===== config.mk =====
export PLATFORM = ihp-sg13g2
export DESIGN_NAME = flash_arbiter
export DESIGN_NICKNAME = d
export VERILOG_FILES = /design/src/rtl/flash_arb_pkg.sv /design/src/rtl/flash_rr_arb.sv /design/src/rtl/flash_arbiter.sv
export SDC_FILE = /design/constraint.sdc
export NUM_CORES = 1
export LEC_CHECK = 0
export BUFFER_PORTS_ARGS = -buffer_cell sg13g2_buf_4
export CAP_MARGIN = 20
export CORE_ASPECT_RATIO = 1.4
export CORE_UTILIZATION = 45
export CTS_CLUSTER_SIZE = 6
export DETAILED_ROUTE_END_ITERATION = 16
export PLACE_DENSITY = 0.73
export SETUP_SLACK_MARGIN = 0.15
export SLEW_MARGIN = 5
export SYNTH_ARGS = -nofsm -noshare
export SYNTH_HDL_FRONTEND = slang
export SYNTH_HIERARCHICAL = 1
export SYNTH_SLANG_ARGS = --single-unit

===== constraint.sdc =====
create_clock -name clk -period 4.9 [get_ports clk]
set_input_delay 0.735 -clock clk [delete_from_list [all_inputs] [get_ports clk]]
set_output_delay 0.735 -clock clk [all_outputs]
set_load 0.02 [all_outputs]

===== src/rtl/flash_arb_pkg.sv =====
// Shared types and helpers for the two-port SPI flash arbiter.
`timescale 1ns/1ps
package flash_arb_pkg;

  // Arbiter sequencing: accept in IDLE, wait on flash in FETCH, pulse ready in RESPOND.
  typedef enum logic [1:0] {
    ST_IDLE    = 2'd0,
    ST_FETCH   = 2'd1,
    ST_RESPOND = 2'd2
  } arb_state_t;

  // Index of a requester port (0 = instruction fetch, 1 = data/load).
  typedef logic port_idx_t;

  // Default flash byte-address width forwarded downstream.
  localparam int ADDR_BITS_DEFAULT = 24;

  // Decoded view of one requester's bus signals.
  typedef struct packed {
    logic pending;
    logic is_write;
  } req_decode_t;

  // A request is pending when selected and either reading or writing.
  // Read takes precedence when read and a write mask are both present.
  function automatic req_decode_t decode_req(input logic       sel,
                                             input logic       read,
                                             input logic [3:0] mask);
    req_decode_t d;
    d.pending  = sel && (read || (mask != 4'b0000));
    d.is_write = sel && !read && (mask != 4'b0000);
    return d;
  endfunction

endpackage


===== src/rtl/flash_rr_arb.sv =====
// Two-way round-robin grant. When both ports request, the port that was
// not granted last wins; a single requester always wins. The last-grant
// register only moves when the owner accepts the grant (advance high).
`timescale 1ns/1ps
module flash_rr_arb
  import flash_arb_pkg::*;
(
  input  logic       clk,
  input  logic       reset,
  input  logic [1:0] req,
  input  logic       advance,
  output logic       grant_valid,
  output port_idx_t  grant
);

  port_idx_t last_grant;

  // Pick the winner from the current requests and the last grant.
  always_comb begin
    grant_valid = |req;
    grant       = 1'b0;
    if (req == 2'b11) begin
      grant = ~last_grant;
    end else if (req[1]) begin
      grant = 1'b1;
    end
  end

  // Remember who won; reset value 1 lets port 0 win the first contest.
  always_ff @(posedge clk or posedge reset) begin
    if (reset) begin
      last_grant <= 1'b1;
    end else if (advance && grant_valid) begin
      last_grant <= grant;
    end
  end

endmodule


===== src/rtl/flash_arbiter.sv =====
// Shares one SPI flash controller between an instruction-fetch port (0)
// and a data port (1), with a single-word read buffer in front of flash.
//
// Bus handshake (both upstream ports and the downstream side): the master
// holds sel plus read/mask stable until the slave's ready pulses for exactly
// one cycle; a new request may be presented in the cycle after that pulse.
// Downstream data is valid only in the flash_ready_in cycle.
`timescale 1ns/1ps
module flash_arbiter
  import flash_arb_pkg::*;
#(
  parameter int BUFFER_EN = 1,
  parameter int ADDR_BITS = ADDR_BITS_DEFAULT
) (
  input  logic        clk,
  input  logic        reset,

  input  logic [31:0] p0_address_in,
  input  logic        p0_sel_in,
  input  logic        p0_read_in,
  input  logic [3:0]  p0_write_mask_in,
  input  logic [31:0] p0_write_value_in,
  output logic [31:0] p0_read_value_out,
  output logic        p0_ready_out,

  input  logic [31:0] p1_address_in,
  input  logic        p1_sel_in,
  input  logic        p1_read_in,
  input  logic [3:0]  p1_write_mask_in,
  input  logic [31:0] p1_write_value_in,
  output logic [31:0] p1_read_value_out,
  output logic        p1_ready_out,

  output logic [31:0] flash_address_out,
  output logic        flash_sel_out,
  output logic        flash_read_out,
  output logic [3:0]  flash_write_mask_out,
  output logic [31:0] flash_write_value_out,
  input  logic [31:0] flash_read_value_in,
  input  logic        flash_ready_in
);

  localparam int WORD_BITS = ADDR_BITS - 2;

  arb_state_t           state;
  port_idx_t            grant_q;
  logic [WORD_BITS-1:0] word_q;
  logic [31:0]          resp_data;
  logic                 p0_ready_q;
  logic                 p1_ready_q;

  logic                 buf_valid;
  logic [WORD_BITS-1:0] buf_tag;
  logic [31:0]          buf_data;

  req_decode_t          p0_dec;
  req_decode_t          p1_dec;
  req_decode_t          sel_dec;
  logic [31:0]          sel_addr;
  logic [WORD_BITS-1:0] word_in;
  logic                 buf_hit;
  logic                 grant_valid;
  port_idx_t            grant;

  // Write data, byte-offset bits and address bits above the flash window
  // carry no meaning for a read-only flash.
  logic unused_inputs;
  assign unused_inputs = ^{p0_write_value_in, p1_write_value_in,
                           p0_address_in[31:ADDR_BITS], p0_address_in[1:0],
                           p1_address_in[31:ADDR_BITS], p1_address_in[1:0]};

  assign p0_dec = decode_req(p0_sel_in, p0_read_in, p0_write_mask_in);
  assign p1_dec = decode_req(p1_sel_in, p1_read_in, p1_write_mask_in);

  flash_rr_arb u_rr_arb (
    .clk         (clk),
    .reset       (reset),
    .req         ({p1_dec.pending, p0_dec.pending}),
    .advance     (state == ST_IDLE),
    .grant_valid (grant_valid),
    .grant       (grant)
  );

  // Steer the winning port's request and look it up in the read buffer.
  always_comb begin
    sel_addr = grant ? p1_address_in : p0_address_in;
    sel_dec  = grant ? p1_dec : p0_dec;
    word_in  = sel_addr[ADDR_BITS-1:2];
    buf_hit  = (BUFFER_EN != 0) && buf_valid && (buf_tag == word_in);
  end

  // Main sequencer: accept a request, optionally fetch from flash, then
  // pulse ready to the granted port for one cycle.
  always_ff @(posedge clk or posedge reset) begin
    if (reset) begin
      state      <= ST_IDLE;
      grant_q    <= 1'b0;
      word_q     <= '0;
      resp_data  <= '0;
      p0_ready_q <= 1'b0;
      p1_ready_q <= 1'b0;
      buf_valid  <= 1'b0;
      buf_tag    <= '0;
      buf_data   <= '0;
    end else begin
      p0_ready_q <= 1'b0;
      p1_ready_q <= 1'b0;
      case (state)
        ST_IDLE: begin
          if (grant_valid) begin
            grant_q <= grant;
            word_q  <= word_in;
            if (sel_dec.is_write) begin
              // Flash is read-only: writes complete immediately with zero data.
              resp_data  <= '0;
              p0_ready_q <= (grant == 1'b0);
              p1_ready_q <= (grant == 1'b1);
              state      <= ST_RESPOND;
            end else if (buf_hit) begin
              resp_data  <= buf_data;
              p0_ready_q <= (grant == 1'b0);
              p1_ready_q <= (grant == 1'b1);
              state      <= ST_RESPOND;
            end else begin
              state <= ST_FETCH;
            end
          end
        end
        ST_FETCH: begin
          // No timeout: the flash controller always finishes its transaction.
          if (flash_ready_in) begin
            resp_data  <= flash_read_value_in;
            buf_data   <= flash_read_value_in;
            buf_tag    <= word_q;
            buf_valid  <= (BUFFER_EN != 0);
            p0_ready_q <= (grant_q == 1'b0);
            p1_ready_q <= (grant_q == 1'b1);
            state      <= ST_RESPOND;
          end
        end
        ST_RESPOND: begin
          // Select is low here, so the controller cannot restart on a stale request.
          state <= ST_IDLE;
        end
        default: begin
          state <= ST_IDLE;
        end
      endcase
    end
  end

  // Downstream master signals follow the FETCH state directly.
  always_comb begin
    flash_sel_out         = (state == ST_FETCH);
    flash_read_out        = (state == ST_FETCH);
    flash_address_out     = {{(32 - ADDR_BITS){1'b0}}, word_q, 2'b00};
    flash_write_mask_out  = 4'b0000;
    flash_write_value_out = 32'h0;
  end

  // Upstream responses: data only while ready, and only to a still-selected port.
  always_comb begin
    p0_ready_out      = p0_ready_q;
    p1_ready_out      = p1_ready_q;
    p0_read_value_out = (p0_ready_q && p0_sel_in) ? resp_data : 32'h0;
    p1_read_value_out = (p1_ready_q && p1_sel_in) ? resp_data : 32'h0;
  end

endmodule


==> results of run 1 <==
[logic make-up (layout without fill, tap and decap cells)]
group	after synthesis	count (layout)
flops	115	115
compound gates	73	73
xor+xnor	22	22
other cells	1	46
buf+inv	130	361
mux	98	98
simple gates	394	394
[per-layer routing]
layer	up-vias	track usage [%]	wire, um
Metal4	0	0	682
Metal2	2879	22.4	15000
Metal5	-	0	0
Metal3	91	14.7	13700
Metal1	3470	-	-
[registers in the layout (all words and copies together), names as in the netlist]
register / flops
buf_valid: 1
state: 2
buf_tag: 22
u_rr_arb/last_grant: 1
p0_ready_out: 1
word_q: 22
p1_ready_out: 1
resp_data: 32
buf_data: 32
grant_q: 1
[where the power goes]
part	internal (mW)	switching, mW	total [mW]
Combinational	0.824	0.799	1.62
Clock	0.974	0.389	1.36
Sequential	1.89	0.192	2.08
[path summary, 6_finish.rpt]
kind,start,to,cells past startpoint
worst max-delay path,p0_write_mask_in[2],resp_data[4],16
worst min-delay path,buf_valid,buf_valid,1
worst max register to register,u_rr_arb/last_grant,resp_data[4],13
worst min register to register,buf_valid,buf_valid,1
max in group asynchronous,reset,buf_data[12],7
min in group asynchronous,reset,u_rr_arb/last_grant,2
[Yosys cell counts (6+ instances only)]
| library cell | instances |
|---|---|
| dfrbpq_1 | 115 |
| mux2_1 | 79 |
| buf_1 | 76 |
| and2_1 | 71 |
| nor4_1 | 68 |
| nand3_1 | 67 |
| nor2b_1 | 67 |
| nand2_1 | 37 |
| nand2b_1 | 36 |
| nand4_1 | 36 |
| o21ai_1 | 35 |
| a21oi_1 | 34 |
| buf_2 | 33 |
| mux2_2 | 19 |
| xnor2_1 | 16 |
| buf_8 | 9 |
| xor2_1 | 6 |
[worst reg2reg max path: cells and delay by family (launching register included)]
family	cells	stage delay, ps
AOI/OAI and AO/OA	1	110
xor gates and xnor gates	1	90
buffers and inverters	5	1060
DFF	1	190
muxes	1	240
and+or+nand+nor	5	790
[metrics by stage]
step,util [%],std cells,setup slack (ps),power (mW)
after floorplan,-,878,2000,3.27
after global placement,54.8,1047,1210,3.66
after detailed placement,54.8,1047,1150,3.71
after CTS,60.2,1109,1510,5.08
after global routing,60.2,1109,1290,5.34
final,60.2,1109,1530,5.07
[area by class of cell]
| class | instances | area share, % |
|---|---|---|
| inverter | 5 | 0.155 |
| clock inverter | 13 | 0.404 |
| clock buffer | 49 | 8.58 |
| tie | 46 | 1.90 |
| sequential | 115 | 32.1 |
| multi-input combinational | 587 | 37.2 |
| timing repair buffer | 294 | 19.6 |
==> results_dict.tcl, run 1 <==
set metrics [dict create \
    synthXorXnorAreaFrac_pct 2.38 \
    routedWlPerCell_um 26.5 \
    cts-root-buf "buf_8" \
    die_w_um 181 \
    critPathArrivalTime_ps 3580 \
    cpPeakStageDelay_ps 320 \
    holdWs_ps 284 \
    finalSetupViolations 0 \
    grt_pass1_vias 6894 \
    netlist_top_cells_area "dfrbpq_1, mux2_1, nor4_1, and2_1, nand3_1" \
    period_share_pct 68.8 \
    ant_nets 0 \
    multi_input_area_sq_um 6530 \
    path_buf_inv 6 \
    drv_fanout 1 \
    regToRegSetupSlack_ps 2270 \
    drive_gt1_share_pct 22.7 \
    layout_commonest_cell "buf_4" \
    final_cell_mix "buf_4, dfrbpq_1, buf_1, mux2_1, and2_1" \
    synth_ff_type "dfrbpq_1" \
    cts_buffers 49 \
    grt_overflow 0 \
    wl_mm 29.4 \
    setup_tns_ps 0 \
    ys_seq_area_share_pct 42.0 \
    drt-initial-drc-count 235 \
    grt_max_degree 17 \
    syn_area_sq_um 13400 \
    dr.pass1.iters 4 \
    dieArea_sq_um 43300 \
    cts_setup_buffers 0 \
    worst_ep_required_time_ps 5110 \
    fill_cells 1526 \
    clockBufferDepth 3 \
    netlist_instances 833 \
    fin_nets 1273 \
    viasPerCell 5.81 \
    slowest_stage "nor4_1" \
    finClkSkew_ps 12.6 \
    synth-simple-area-share_pct 27.7 \
    nWellTaps 0 \
    synth_warnings 4 \
    rows 53 \
    relSlewSlack_pct 71.7 \
    clk_pin_slew_ps 20 \
    core-area_sq_um 29100 \
    ys_ff_latch 115 \
    clk_latency_ps 370 \
    fin_area_sq_um 17500 \
    finalHoldViolCount 0 \
    diodes 0 \
    path_cells "buf_4 > nor4_1 > a21oi_1 > nand2b_1 > and2_1 > buf_1 > buf_1 > mux2_2 > xnor2_1 > nand4_1 > nor2_2 > buf_1 > buf_1 > buf_1 > a21oi_1 > nor4_1" \
    cts_sinks 115 \
    cp_max_fo 8 \
    initial_core_util_pct 46.1 \
    gr-usage-all-layers_pct 9.07 \
    fp.dieH_um 239 \
    synth_comb_area_leader "simple AND/OR/NAND/NOR gates" \
    worstSetupPathType "in2reg" \
    hp-class "reg2reg" \
    cp-end-kind "flip-flop" \
    ioPinCount 311 \
    cts_hold_buf 0 \
    synth_cell_types 32 \
    cts_tree "done" \
    rsz0062_at_grt "false" \
    violations "max-fanout violations" \
    grt_pass1_wl_mm 45.9 \
    place_area_sq_um 16000 \
    avgSynthCellArea_sq_um 16.1 \
    cts.htree.levels 5 \
    worst_slew_pin_slew_ps 709 \
    status "complete, but fails checks" \
    vias 6440 \
    fmax_mhz 297 \
    place_congestion 0.578 \
    regArea_sq_um 5630 \
    yosysTopAreaCell "dfrbpq_1" \
    crit_family "buffers and inverters" \
    synth_top_area_share_pct 42.0 \
    finalWorstPathRequiredPeriod_ps 3370 \
    irDropWorstVdd_v 0.00391 \
    dpl.hpwl_mm 23.8 \
    antenna_found_initial 0 \
    numPortBuffers 180 \
    cpMostUsedCell "buf_1" \
    p_per_area_nw_per_um2 289 \
    synth_compound_area_share_pct 5.00 \
    area_growth_syn_to_layout_pct 30.7 \
    drv_slew 0 \
    synth.area.mux_share_pct 13.5 \
    startpoint_type "input port" \
    cap_violations 0 \
    ctsResizeCount 0 \
    leakage_nw 868 \
    drc 0 \
]
Power figures use the tool's default switching activity.
==> run 2, diff against run 1 <==
Clock period 4.9 ns to 3.45 ns, I/O delays scaled along.
==> results_dict.tcl, run 2 (synthesized netlist as in run 1, its figures left out) <==
set metrics [dict create \
    status "complete, but fails checks" \
    violations "max-fanout violations" \
    fmax_mhz 370 \
    rsz0062_at_grt "false" \
    fin_nets 1279 \
    cp-end-kind "flip-flop" \
    die_w_um 181 \
    ant_nets 0 \
    startpoint_type "input port" \
    internal-power_mw 5.24 \
    initial_core_util_pct 46.1 \
    viasPerCell 5.86 \
    vias 6530 \
    irDropWorstVdd_v 0.00279 \
    cts_sinks 115 \
    ioPinCount 311 \
    core-area_sq_um 29100 \
    area_growth_syn_to_layout_pct 31.3 \
    wl_mm 29.7 \
    setup_tns_ps 0 \
    drv_slew 0 \
    cts.htree.levels 5 \
    cts_hold_buf 0 \
    drc 0 \
    clk_pin_slew_ps 20 \
    holdPathStages 1 \
    seqPwrFrac_pct 41.0 \
    regToRegSetupSlack_ps 1280 \
    dpl.hpwl_mm 24.0 \
    relSlewSlack_pct 72.3 \
    pwr-share-clk_pct 26.8 \
    rows 53 \
    finalSetupViolations 0 \
    min_from "buf_valid" \
    cp_max_fo 8 \
    cap_violations 0 \
    clockBufferDepth 3 \
    drv_fanout 1 \
    period_share_pct 78.3 \
    fp.dieH_um 239 \
    rr_worst_depth 12 \
    numPortBuffers 180 \
    antenna_found_initial 0 \
    hp-class "reg2reg" \
    grt_pass1_vias 6901 \
    grt_overflow 0 \
    place_congestion 0.575 \
    cts_tree "done" \
    p_comb_share_pct 32.1 \
    largestRegisters "buf_data x32, resp_data x32" \
    finClkSkew_ps 14.0 \
    critPathArrivalTime_ps 2910 \
    p_per_area_nw_per_um2 409 \
    place_ws_ps 379 \
    switching_share_pct 27.3 \
    clk_latency_ps 370 \
    gr-usage-all-layers_pct 9.21 \
    nWellTaps 0 \
    design_power_total_mw 7.21 \
    routedWlPerCell_um 26.6 \
    cts-root-buf "buf_8" \
    setup_ws_ps 750 \
    worstSetupPathType "in2reg" \
    cts_setup_buffers 0 \
    r2r_start "u_rr_arb/last_grant" \
    diodes 0 \
    grt_max_degree 17 \
    layout_commonest_cell "buf_4" \
    finalHoldViolCount 0 \
    postLayoutCoreUtil_pct 60.5 \
    worst_ep_required_time_ps 3660 \
    drive_gt1_share_pct 23.0 \
    hold_end "buf_valid" \
    leakage_nw 864 \
    drt-initial-drc-count 370 \
    finalWorstPathRequiredPeriod_ps 2700 \
    worst_slew_pin_slew_ps 696 \
    timing.rr.end "resp_data[6]" \
    ctsResizeCount 0 \
    dr.pass1.iters 4 \
    grt_pass1_wl_mm 46.1 \
    switching_power_mw 1.97 \
    cts_buffers 49 \
    final_cell_mix "buf_4, buf_1, dfrbpq_1, mux2_1, and2_1" \
    dieArea_sq_um 43300 \
]
-- run 2: cell count changes in the layout (fill, tap and decap cells not counted) --
cell | before | now
buf_2 | 0 | 2
buf_8 | 33 | 35
buf_1 | 114 | 116
-- run 2: area by class of cell --
cell class                      count  area (sq um)
Fill cell                        1518         11500
Multi-Input combinational cell    587          6530
Sequential cell                   115          5630
Timing Repair Buffer              300          3520
Clock buffer                       49          1500
Tie cell                           46           334
Clock inverter                     13          70.8
Inverter                            5          27.2
-- run 2: metal layers --
layer | vias to the layer above | wire length (um) | share of wire, % | track usage [%]
Metal2 | 2918 | 15200 | 51 | 22.9
Metal3 | 136 | 13700 | 46 | 14.8
Metal5 | - | 2 | 0.0067 | 0
Metal4 | 3 | 776 | 2.6 | 0.0516
Metal1 | 3473 | - | - | -
-- run 2: power by group through the flow --
| stage | Combinational (mW) | Clock [mW] | Sequential [mW] |
|---|---|---|---|
| after floorplan | 1.69 | 0 | 2.96 |
| final | 2.32 | 1.94 | 2.96 |
| after detailed placement | 2.30 | 0 | 2.97 |
| after global placement | 2.25 | 0 | 2.95 |
| after global routing | 2.55 | 2.03 | 3.02 |
| after CTS | 2.31 | 1.95 | 2.96 |
-- run 2: worst max path at each step --
stage                   startpoint  depth (start not counted)       endpoint  slack [ps]
2_1_floorplan                reset                          1    buf_data[0]         770
3_3_place_gp   p0_write_mask_in[2]                         14  resp_data[13]         440
5_1_grt        p0_write_mask_in[2]                         15   resp_data[2]         520
3_5_place_dp   p0_write_mask_in[2]                         15   resp_data[6]         380
4_1_cts        p0_write_mask_in[2]                         15   resp_data[1]         760
6_report       p0_write_mask_in[2]                         15   resp_data[6]         750
-- run 2: metrics by stage --
| step | cells | hold slack, ps | area (sq um) |
|---|---|---|---|
| 6_report | 1115 | 286 | 17600 |
| 5_1_grt | 1115 | 268 | 17600 |
| 4_1_cts | 1115 | 292 | 17600 |
| 3_5_place_dp | 1053 | 286 | 16000 |
| 3_3_place_gp | 1053 | 284 | 16000 |
| 2_1_floorplan | 878 | 263 | 13700 |
-- run 2: critical path, cell delays in order --
cell	delay (ps)
buf_4	60
nor4_1	320
a21oi_1	190
nand2b_1	80
and2_1	220
buf_8	140
buf_1	130
mux2_2	220
xnor2_1	80
nand4_1	180
nor2_2	160
buf_2	170
buf_1	190
a21oi_1	100
nor4_1	160
